`config.mk`:
```
export PLATFORM = asap7
export DESIGN_NAME = ysyx_23060184_hazard_scoreboard
export DESIGN_NICKNAME = d
export VERILOG_FILES = /design/src/rtl/ysyx_23060184_hazard_scoreboard_pkg.sv /design/src/rtl/ysyx_23060184_hazard_scoreboard.sv
export SDC_FILE = /design/constraint.sdc
export NUM_CORES = 1
export LEC_CHECK = 0
export BUFFER_PORTS_ARGS = -buffer_cell BUFx2_ASAP7_75t_R
export CORE_ASPECT_RATIO = 1.4
export CORE_MARGIN = 1
export CORE_UTILIZATION = 45
export CORNER = BC
export CTS_BUF_LIST = BUFx16f_ASAP7_75t_R
export DETAILED_ROUTE_END_ITERATION = 7
export PLACE_DENSITY = 0.67
export SLEW_MARGIN = 20
export SYNTH_ARGS = -nofsm -noshare
export SYNTH_HDL_FRONTEND = slang
export SYNTH_SLANG_ARGS = --single-unit
```
`constraint.sdc`:
```
# times in ps, capacitances in fF
create_clock -name clk -period 360 [get_ports clk]
set_input_delay 72 -clock clk [delete_from_list [all_inputs] [get_ports clk]]
set_output_delay 72 -clock clk [all_outputs]
set_load 0.5 [all_outputs]
```
`src/rtl/ysyx_23060184_hazard_scoreboard_pkg.sv`:
```
// Shared register-file geometry and scoreboard defaults used by the decode-side hazard logic.
package ysyx_23060184_hazard_scoreboard_pkg;

  localparam int REG_IDX_W        = 5;
  localparam int NUM_REGS         = 32;
  localparam int MAX_INFLIGHT_DEF = 4;
  localparam int INFLIGHT_W       = 3;

  typedef logic [REG_IDX_W-1:0] reg_idx_t;

endpackage

```
`src/rtl/ysyx_23060184_hazard_scoreboard.sv`:
```
// Per-register pending-write scoreboard: stalls decode on RAW/WAW-saturation, in-flight limit
// and serializing instructions; tracks issue/retire counts and flags retire underflow.
module ysyx_23060184_hazard_scoreboard
  import ysyx_23060184_hazard_scoreboard_pkg::*;
#(
  parameter int MAX_INFLIGHT = MAX_INFLIGHT_DEF,
  parameter int CNT_W        = 2
) (
  input  logic                  clk,
  input  logic                  rst,
  input  logic                  dec_valid,
  input  logic                  ex_ready,
  input  logic [REG_IDX_W-1:0]  dec_rs1,
  input  logic [REG_IDX_W-1:0]  dec_rs2,
  input  logic                  dec_rs2_valid,
  input  logic [REG_IDX_W-1:0]  dec_rd,
  input  logic                  dec_regwrite,
  input  logic                  dec_serialize,
  input  logic                  wb_valid,
  input  logic [REG_IDX_W-1:0]  wb_rd,
  input  logic                  wb_regwrite,
  output logic                  stall,
  output logic                  issue,
  output logic [NUM_REGS-1:0]   busy,
  output logic [INFLIGHT_W-1:0] inflight,
  output logic                  err
);

  localparam logic [CNT_W-1:0]      CNT_SAT      = '1;
  localparam logic [INFLIGHT_W-1:0] INFLIGHT_MAX = INFLIGHT_W'(MAX_INFLIGHT);

  logic [CNT_W-1:0]      cnt [NUM_REGS];
  logic [INFLIGHT_W-1:0] inflight_q;
  logic                  err_q;

  logic haz_rs1, haz_rs2, haz_rd, haz_ser;
  logic inc, retire_req, retire_bad, retire_ok;

  always_comb begin
    busy = '0;
    for (int i = 1; i < NUM_REGS; i++) begin
      busy[i] = (cnt[i] != '0);
    end
  end

  // Hazards look only at registered state, so a retire this cycle cannot unblock decode yet.
  always_comb begin
    haz_rs1 = (dec_rs1 != '0) && busy[dec_rs1];
    haz_rs2 = dec_rs2_valid && (dec_rs2 != '0) && busy[dec_rs2];
    haz_rd  = dec_regwrite &&
              (((dec_rd != '0) && (cnt[dec_rd] == CNT_SAT)) || (inflight_q == INFLIGHT_MAX));
    haz_ser = dec_serialize && (inflight_q != '0);
    stall   = dec_valid && (haz_rs1 || haz_rs2 || haz_rd || haz_ser);
    issue   = dec_valid && ex_ready && !stall && !rst;
  end

  always_comb begin
    inc        = issue && dec_regwrite && (dec_rd != '0);
    retire_req = wb_valid && wb_regwrite && (wb_rd != '0);
    retire_bad = (cnt[wb_rd] == '0) || (inflight_q == '0);
    retire_ok  = retire_req && !retire_bad;
  end

  always_ff @(posedge clk) begin
    if (rst) begin
      for (int i = 0; i < NUM_REGS; i++) begin
        cnt[i] <= '0;
      end
      inflight_q <= '0;
      err_q      <= 1'b0;
    end else begin
      for (int i = 1; i < NUM_REGS; i++) begin
        if (inc && (dec_rd == REG_IDX_W'(i)) && !(retire_ok && (wb_rd == REG_IDX_W'(i)))) begin
          cnt[i] <= cnt[i] + CNT_W'(1);
        end else if (retire_ok && (wb_rd == REG_IDX_W'(i)) && !(inc && (dec_rd == REG_IDX_W'(i)))) begin
          cnt[i] <= cnt[i] - CNT_W'(1);
        end
      end
      if (inc && !retire_ok) begin
        inflight_q <= inflight_q + INFLIGHT_W'(1);
      end else if (!inc && retire_ok) begin
        inflight_q <= inflight_q - INFLIGHT_W'(1);
      end
      // An underflowing retire is dropped and latched as a protocol error until reset.
      if (retire_req && retire_bad) begin
        err_q <= 1'b1;
      end
    end
  end

  assign inflight = inflight_q;
  assign err      = err_q;

endmodule

```
==> results of run 1 <==
synthesized netlist by cell type (14+ instances only):
library cell / n / area share (%)
OR2x2: 23 / 1.9
OR4x1: 26 / 2.4
BUFx2: 60 / 4.0
AO21x1: 26 / 2.1
OR3x1: 39 / 3.1
AND4x1: 24 / 2.3
NAND2x1: 84 / 6.8
DFFHQNx1: 66 / 18
OA211x2: 59 / 6.3
AND5x1: 20 / 2.1
AND3x1: 100 / 8.1
OR5x1: 19 / 2.0
NAND3x1: 21 / 3.1
AOI211x1: 20 / 3.2
OA21x2: 30 / 2.8
NOR2x1: 37 / 3.0
AND2x2: 57 / 4.6
XNOR2x2: 36 / 5.3
AOI21x1: 21 / 2.3
INVx1: 68 / 2.7
OAI21x1: 14 / 1.5
BUFx3: 25 / 2.0
metrics by stage:
step / TNS [ps] / power, mW
after CTS: 0 / 0.8465
after global placement: -9.599 / 0.4774
final: 0 / 0.8489
after detailed placement: -12.38 / 0.4778
after floorplan: 0 / 0.4366
after global routing: -1.562 / 0.8640
worst paths after layout:
| check | end | slack [ps] |
|---|---|---|
| max | issue | 2 |
| max reg2reg | cnt[22][1] | 37 |
| min reg2reg | err | 37 |
| min | err | 37 |
per-layer routing:
layer	up-vias	share of wire, %	track usage, %
M1	3496	-	-
M2	5114	32	24.04
M3	587	55	27.65
M4	101	8.6	1.928
M5	0	4.8	4.566
M6	0	0	0
M7	-	0	0
flip-flops by register name, indices dropped and copies added (netlist names):
name / cells
inflight: 3
cnt: 62
err: 1
layout make-up:
class | count | area [um^2] | share of cell area (%)
sequential | 66 | 19.27 | 15.86
inverter | 69 | 3.047 | 2.508
tap | 134 | 3.907 | 3.216
clock inverter | 6 | 0.4228 | 0.3480
tie | 1 | 0.04374 | 0.03600
multi-input combinational | 715 | 78.70 | 64.77
timing repair buffer | 152 | 13.22 | 10.88
clock buffer | 9 | 2.887 | 2.376
power by group through the flow:
| stage | clock network, mW | logic, mW | registers [mW] |
|---|---|---|---|
| 2_1_floorplan | 0 | 0.148 | 0.288 |
| 3_3_place_gp | 0 | 0.189 | 0.289 |
| 3_5_place_dp | 0 | 0.189 | 0.289 |
| 4_1_cts | 0.375 | 0.190 | 0.282 |
| 5_1_grt | 0.385 | 0.198 | 0.281 |
| 6_report | 0.374 | 0.193 | 0.282 |
cells in the final DEF (no fill, tap or decap), types with 11 or more instances in the layout:
cell type and n:
AND3x1 100, NOR3x1 11, NAND3x1 21, XNOR2x2 36
AOI211x1 20, AOI21x1 21, OAI21x1 14, OR3x1 39
OR2x2 23, OR4x1 25, OA21x2 30, OR5x1 19
NOR2x1 36, OA211x2 59, NAND2x1 84, AND2x2 54
AO21x1 26, BUFx2 65, AND4x1 24, INVx1 67
AND5x1 20, BUFx3 72, DFFHQNx1 64, BUFx6f 15
XNOR2x1 11
cells by family (layout without fill, tap and decap cells):
kind of cell | Yosys count | in the layout | synth area share (%)
and+or+nand+nor | 465 | 465 | 41.66
AOI/OAI and AO/OA | 196 | 196 | 22.46
buffers and inverters | 161 | 236 | 9.941
DFF | 66 | 66 | 17.73
xor gates and xnor gates | 53 | 53 | 7.980
adders and majority gates | 1 | 1 | 0.1881
other | 1 | 1 | 0.04030
what timing repair did:
action / CTS / global route
hold buffers: 0 / 0
resized for setup: 1 / 3
setup buffers: 0 / 1
pin swaps: 0 / 1
endpoints found under the setup margin: 1 / 2
==> flow_summary.yaml, run 1 <==
routing:
  wl_per_cell_um: 2.674
  vias: 9298
  wl_m2_um: 975
  dr.first_iter.drc_count: 244
  wl_m4_um: 266
  first_pass_iters: 4
  wirelength_um: 3080
  via_per_inst: 8.071
  drtAntennaViolNets: 0
  routed-wl-m3_um: 1691
  route.detailed.drc: 0
worst_hold_path:
  worstHoldPathCells: 1
  hold_start: "err"
  holdCritPathClass: "flop to flop"
grt:
  grt_pass1_vias: 8504
  grt_max_degree: 50
  grt_pass1_wl_um: 4576
  grt_use_total_pct: 12.12
  grt_overflow: 0
logic_synthesis:
  syn_area_um2: 108.5
  synth_cell_type_count: 43
  synthesis.instances: 943
  synth_seq_area_share_pct: 17.73
  ys.warnings.count: 1
  ys_dominant_reg_cell: "DFFHQNx1"
  syn-mean-instance-area_um2: 0.1151
  ys_ff_latch: 66
  synthArstFlopShare_pct: 0
  synth_nets: 973
placement:
  place_ws_ps: -9.565
  place.gp.congestion: 0.6471
  place_area_um2: 118.0
  placedCellCount: 1136
  port_buffers: 65
  dp.final_hpwl_um: 2421
power_and_ir_drop:
  seqPwrFrac_pct: 33.2
  comb_power_share_pct: 22.7
  p_sw_share_pct: 30.28
  p_sw_uw: 257.1
  leakage_nw: 85.60
  ir_drop_v: 0.003232
  intPower_uw: 591.7
  clkPwrFrac_pct: 44.1
  power_density_nw_per_um2: 6986
setup_path:
  rr_startpoint: "cnt[3][1]"
  cp_max_fo: 8
  cp_slowest_cell: "OR4x2"
  critPathTopFamily: "simple AND/OR/NAND/NOR gates"
  critical_path.startpoint: "dec_rs2[0]"
  path_class: "primary input to primary output"
  cp.arrival_ps: 286
  cp_cell_sequence: "BUFx2 > BUFx6f > AND3x1 > AO21x1 > AO221x1 > OA211x2 > OR4x2 > AND2x4 > BUFx3 > AND3x1 > BUFx2"
  slowest_delay_ps: 39
  reg2reg_depth: 12
  start_kind: "primary input"
  cp_data_required_time_ps: 288
  path_depth: 11
  worstSetupEndpointType: "primary output"
  crit_buf_inv: 4
clock_tree:
  clockBufferDepth: 2
  htreeDepth: 3
  cts_root_buf: "BUFx16f"
  clock-sinks: 66
  cts-buffers-inserted: 9
  path_clk_slew_ps: 9
  clock_latency_ps: 39
  cts_tree: "done"
timing:
  report.final.slew_viol_count: 0
  worst_pin_slew_ps: 110.2
  finClkSkew_ps: 3.831
  setup_ws_ps: 2.235
  whs_ps: 36.68
  rsz0062_at_grt: "true"
  fin_crit_ps: 357.8
  hold_viol: 0
  max_freq_mhz: 2795
  min_period_over_period_pct: 99.38
  setup_viol: 0
  relSlewSlack_pct: 65.55
cells_and_area:
  fin_cells: 1152
  n_antenna_cell: 0
  fillers: 1325
  drive_gt1_share_pct: 39.39
  fin_util_pct: 51.40
  design_area_um2: 121.5
  nets: 1044
  synthToLayoutAreaGrowth_pct: 11.96
floorplan:
  fp.dieW_um: 15.13
  dieHeight_um: 20.38
  dieArea_um2: 308.2
  rows: 67
  core_area_um2: 236.4
  start_util_pct: 45.91
  ios: 67
job:
  maxCapViolCount: 0
run_status:
  status: "finished, final reports clean"
(Power assumes the default switching activity.)
==> run 2, diff against run 1 <==
Settings changed: BUFFER_PORTS_ARGS -buffer_cell BUFx2_ASAP7_75t_R to -buffer_cell BUFx3_ASAP7_75t_R, GPL_TIMING_DRIVEN set to 0.
==> run 2 against run 1 <==
Compared with the run above: utilization rose by 0.25 points; power rose by 0.80%; wire length rose by 9.1%.
==> flow_summary.yaml, run 2 (synthesis gave the netlist of run 1 again) <==
cells_and_area:
  drive_gt1_share_pct: 39.67
  fin_cells: 1155
  final_common_cell: "AND3x1"
  largest_reg_flops: 62
  fin_util_pct: 51.65
  n_antenna_cell: 0
  nets: 1047
  final_cell_mix: "AND3x1, NAND2x1, BUFx3"
  top_register: "cnt"
  synthToLayoutAreaGrowth_pct: 12.49
  design_area_um2: 122.1
worst_hold_path:
  holdCritPathClass: "flop to flop"
grt:
  grt_max_degree: 12
  grt_pass1_vias: 8524
  grt_use_total_pct: 13.03
  busiest_layer: "M3"
  use_m3_pct: 29.34
  grt_overflow: 0
  grt_pass1_wl_um: 4842
  grt_use_m4_pct: 1.928
  m2_usage_pct: 26.49
setup_path:
  cpMostUsedCell: "BUFx3"
  cp.arrival_ps: 287
  reg2reg_depth: 15
  worstSetupEndpointType: "primary output"
  r2r_setup_slack_ps: 13
  path_class: "primary input to primary output"
  start_kind: "primary input"
  rr_startpoint: "cnt[1][0]"
  cp_data_required_time_ps: 288
  cp_slowest_cell: "OR3x2"
  slowest_delay_ps: 32
  cp_max_fo: 10
  r2r_end: "inflight[2]"
  endpoint: "issue"
  critical_path.startpoint: "dec_rd[0]"
  cp_cell_sequence: "BUFx3 > INVx2 > BUFx3 > OA211x2 > OR3x1 > AND5x1 > OR3x2 > OAI21x1 > AND3x1 > BUFx3"
clock_tree:
  clock-sinks: 66
  cts-buffers-inserted: 9
  path_clk_slew_ps: 10
  htreeDepth: 3
  clock_latency_ps: 40
  cts_root_buf: "BUFx16f"
  clockBufferDepth: 2
  cts_tree: "done"
power_and_ir_drop:
  intPower_uw: 591.7
  p_sw_uw: 263.9
  leakage_nw: 86.11
  seqPwrFrac_pct: 32.9
  p_sw_share_pct: 30.84
  ir_drop_v: 0.003525
  clkPwrFrac_pct: 43.8
  total_power_uw: 855.7
  comb_power_share_pct: 23.3
  power_density_nw_per_um2: 7009
job:
  maxCapViolCount: 0
routing:
  route.detailed.drc: 0
  first_pass_iters: 4
  vias: 9606
  wl_per_cell_um: 2.908
  wirelength_um: 3359
  dr.first_iter.drc_count: 203
  drtAntennaViolNets: 0
  via_per_inst: 8.317
timing:
  relSlewSlack_pct: 81.37
  setup_ws_ps: 1.356
  min_period_over_period_pct: 99.62
  fin_crit_ps: 358.6
  rsz0062_at_grt: "false"
  setup-tns-final_ps: 0
  setup_viol: 0
  max_freq_mhz: 2788
  finClkSkew_ps: 4.164
  worst_pin_slew_ps: 59.60
  hold_viol: 0
  whs_ps: 36.86
  report.final.slew_viol_count: 0
placement:
  place.gp.congestion: 0.6412
  port_buffers: 56
  place_ws_ps: -37.85
  dp.final_hpwl_um: 2649
  place_area_um2: 117.7
  placedCellCount: 1133
floorplan:
  ios: 67
  dieHeight_um: 20.38
  fp.dieW_um: 15.13
  rows: 67
  core_area_um2: 236.4
  dieArea_um2: 308.2
  start_util_pct: 45.91
run_status:
  status: "finished, final reports clean"
-- run 2: final cells by class --
cell class | instances | area (um^2)
buffer | 91 | 8.063
clock buffer | 9 | 2.887
clock inverter | 6 | 0.4228
fill | 1341 | 114.3
inverter | 69 | 3.062
multi-input combinational | 715 | 78.82
sequential | 66 | 19.26
tap | 134 | 3.907
tie | 1 | 0.04374
timing repair buffer | 64 | 5.628
-- run 2: worst min-delay path by stage --
stage               start  depth (start not counted)   to  slack [ps]
finish                err                          1  err          37
global placement      err                          1  err          36
global route          err                          1  err          39
CTS                   err                          1  err          37
detailed placement    err                          1  err          37
floorplan             err                          1  err          35
-- run 2: power by group through the flow --
stage	Sequential, mW	Clock [mW]	Combinational [mW]
floorplan	0.288	0	0.148
global route	0.281	0.384	0.203
global placement	0.288	0	0.188
CTS	0.282	0.374	0.193
detailed placement	0.288	0	0.189
finish	0.281	0.375	0.200
-- run 2: layer usage --
layer	wire length [um]	up-vias
M4	319	143
M3	1769	714
M1	-	3503
M7	5	-
M2	1095	5237
M6	3	2
M5	166	7
-- run 2: critical path: cells and delay by family --
| family | cells | cell delay, ps |
|---|---|---|
| simple gates | 4 | 92 |
| compound gates | 2 | 59 |
| buf+inv | 4 | 59 |
-- run 2: timing repair --
action                                  in CTS  in global routing
endpoints found under the setup margin       1                  4
gates resized for setup                      6                  9
pin swaps                                    3                  4
setup buffers                                4                  4
hold buffers                                 0                  0
cloned                                       0                  0
==> run 3, diff against run 2 <==
--- a/constraint.sdc
+++ b/constraint.sdc
@@ -4,2 +4,2 @@
 set_output_delay 72 -clock clk [all_outputs]
-set_load 0.5 [all_outputs]
+set_load 1 [all_outputs]
==> run 3 against run 2 <==
Compared with the run above: utilization rose by 0.12 points; power rose by 0.19%; maximum frequency rose by 1.2%; register-to-register slack barely moved; sequential share of layout area barely moved; via count fell by 0.32%; critical endpoint unchanged; first-iteration DRC count rose by 6.9%; wire length rose by 0.24%; global-route usage barely moved; sequential power barely moved; cell count rose by 0.26%; clock power barely moved.
==> flow_summary.yaml, run 3 (synthesis gave the netlist of run 1 again) <==
run_status:
  status: "finished, final reports clean"
worst_hold_path:
  holdCritPathClass: "flop to flop"
  worstHoldPathCells: 1
  min_to: "err"
  hold_start: "err"
timing:
  max_freq_mhz: 2822
  finClkSkew_ps: 4.094
  worst_pin_slew_ps: 59.37
  report.final.slew_viol_count: 0
  relSlewSlack_pct: 81.45
  fin_crit_ps: 354.4
  rsz0062_at_grt: "false"
  setup_viol: 0
  hold_viol: 0
  whs_ps: 36.87
  setup-tns-final_ps: 0
  min_period_over_period_pct: 98.44
power_and_ir_drop:
  total_power_uw: 857.3
  clkPwrFrac_pct: 43.7
  ir_drop_v: 0.003528
  intPower_uw: 592.4
  leakage_nw: 86.55
  seqPwrFrac_pct: 32.8
  power_density_nw_per_um2: 7005
  comb_power_share_pct: 23.5
  p_sw_uw: 264.9
  p_sw_share_pct: 30.90
floorplan:
  dieArea_um2: 308.2
  ios: 67
  fp.dieW_um: 15.13
  dieHeight_um: 20.38
  core_area_um2: 236.4
  start_util_pct: 45.91
  rows: 67
routing:
  wl_m2_um: 1103
  vias: 9575
  dr.first_iter.drc_count: 217
  wl_per_cell_um: 2.908
  via_per_inst: 8.269
  routed-wl-m3_um: 1774
  drtAntennaViolNets: 0
  wl_m4_um: 317
  route.detailed.drc: 0
  wirelength_um: 3367
  first_pass_iters: 4
  top_layer: "M7"
placement:
  placedCellCount: 1133
  place_area_um2: 117.7
  place.gp.congestion: 0.6412
  dp.final_hpwl_um: 2649
  port_buffers: 56
cells_and_area:
  fin_cells: 1158
  register_area_um2: 19.26
  multi_input_area_um2: 78.82
  design_area_um2: 122.4
  drive_gt1_share_pct: 39.84
  nets: 1050
  final_common_cell: "AND3x1"
  final_cell_mix: "AND3x1, BUFx3, NAND2x1"
  largest_reg_flops: 62
  top_register: "cnt"
  n_antenna_cell: 0
  fillers: 1336
  synthToLayoutAreaGrowth_pct: 12.76
clock_tree:
  hold_buffers: 0
  path_clk_slew_ps: 9
  cts-buffers-inserted: 9
  clock-sinks: 66
  clock_latency_ps: 40
  htreeDepth: 3
  cts_tree: "done"
  cts_root_buf: "BUFx16f"
  clockBufferDepth: 2
grt:
  grt_pass1_wl_um: 4842
  grt_pass1_vias: 8526
  grt_use_total_pct: 13.04
  grt_overflow: 0
  grt_max_degree: 12
setup_path:
  cp_data_required_time_ps: 288
  rr_startpoint: "cnt[1][0]"
  reg2reg_depth: 15
  start_kind: "flop"
  r2r_setup_slack_ps: 13
  cp_cell_sequence: "BUFx3 > NAND2x2 > OA211x2 > AOI211x1 > OA211x2 > OR4x2 > BUFx4f > AND2x4 > AND3x1 > BUFx3"
  cp.arrival_ps: 282
  cp_max_fo: 7
  path_class: "flop to primary output"
  r2r_end: "inflight[2]"
  cp_slowest_cell: "OR4x2"
  slowest_delay_ps: 34
  worstSetupEndpointType: "primary output"
job:
  maxCapViolCount: 0
## run 3: routing by layer
layer | GRT usage [%] | vias to the layer above
M1 | - | 3506
M2 | 26.51 | 5205
M3 | 29.34 | 712
M4 | 1.928 | 144
M5 | 4.712 | 6
M6 | 0 | 2
M7 | 0.1665 | -
## run 3: metrics by stage
step                util [%]  setup slack, ps
floorplan                  -            1.860
global placement       49.80           -38.95
detailed placement     49.80           -37.85
CTS                    51.39            1.656
global route           51.77           0.3098
finish                 51.77            5.616
## run 3: worst max path at each step
stage / startpoint / end / cells past startpoint
2_1_floorplan: dec_rs2[2] / inflight[2] / 14
3_3_place_gp: wb_rd[1] / inflight[2] / 16
3_5_place_dp: wb_rd[1] / inflight[2] / 16
4_1_cts: cnt[10][0] / issue / 9
5_1_grt: wb_rd[1] / inflight[2] / 16
6_report: cnt[1][0] / issue / 10
## run 3: repair_timing
item                                    in CTS  in global routing
setup buffers                                4                  7
endpoints found under the setup margin       1                  4
gates resized for setup                      7                  9
pin swaps                                    3                  4
## run 3: area by class of cell
| type | count | share of cell area, % |
|---|---|---|
| multi-input cells | 715 | 64.40 |
| well taps | 134 | 3.193 |
| plain buffers | 91 | 6.612 |
| flip-flops and latches | 66 | 15.74 |
| clock inverters | 6 | 0.3455 |
| inverters | 69 | 2.502 |
| tie cells | 1 | 0.03574 |
| repair buffers | 67 | 4.813 |
| clock buffers | 9 | 2.359 |
## run 3: worst max-delay path, delay by kind of cell, from the launching register on
family                 cells  cell delay, ps
and+or+nand+nor            4              82
DFF                        1              34
buffers and inverters      3              51
AOI/OAI and AO/OA          3              68
## run 3: power groups by stage
| stage | combinational [mW] | sequential [mW] | clock (mW) |
|---|---|---|---|
| 4_1_cts | 0.194 | 0.282 | 0.374 |
| 2_1_floorplan | 0.149 | 0.288 | 0 |
| 6_report | 0.201 | 0.281 | 0.375 |
| 5_1_grt | 0.205 | 0.281 | 0.384 |
| 3_3_place_gp | 0.189 | 0.288 | 0 |
| 3_5_place_dp | 0.189 | 0.288 | 0 |
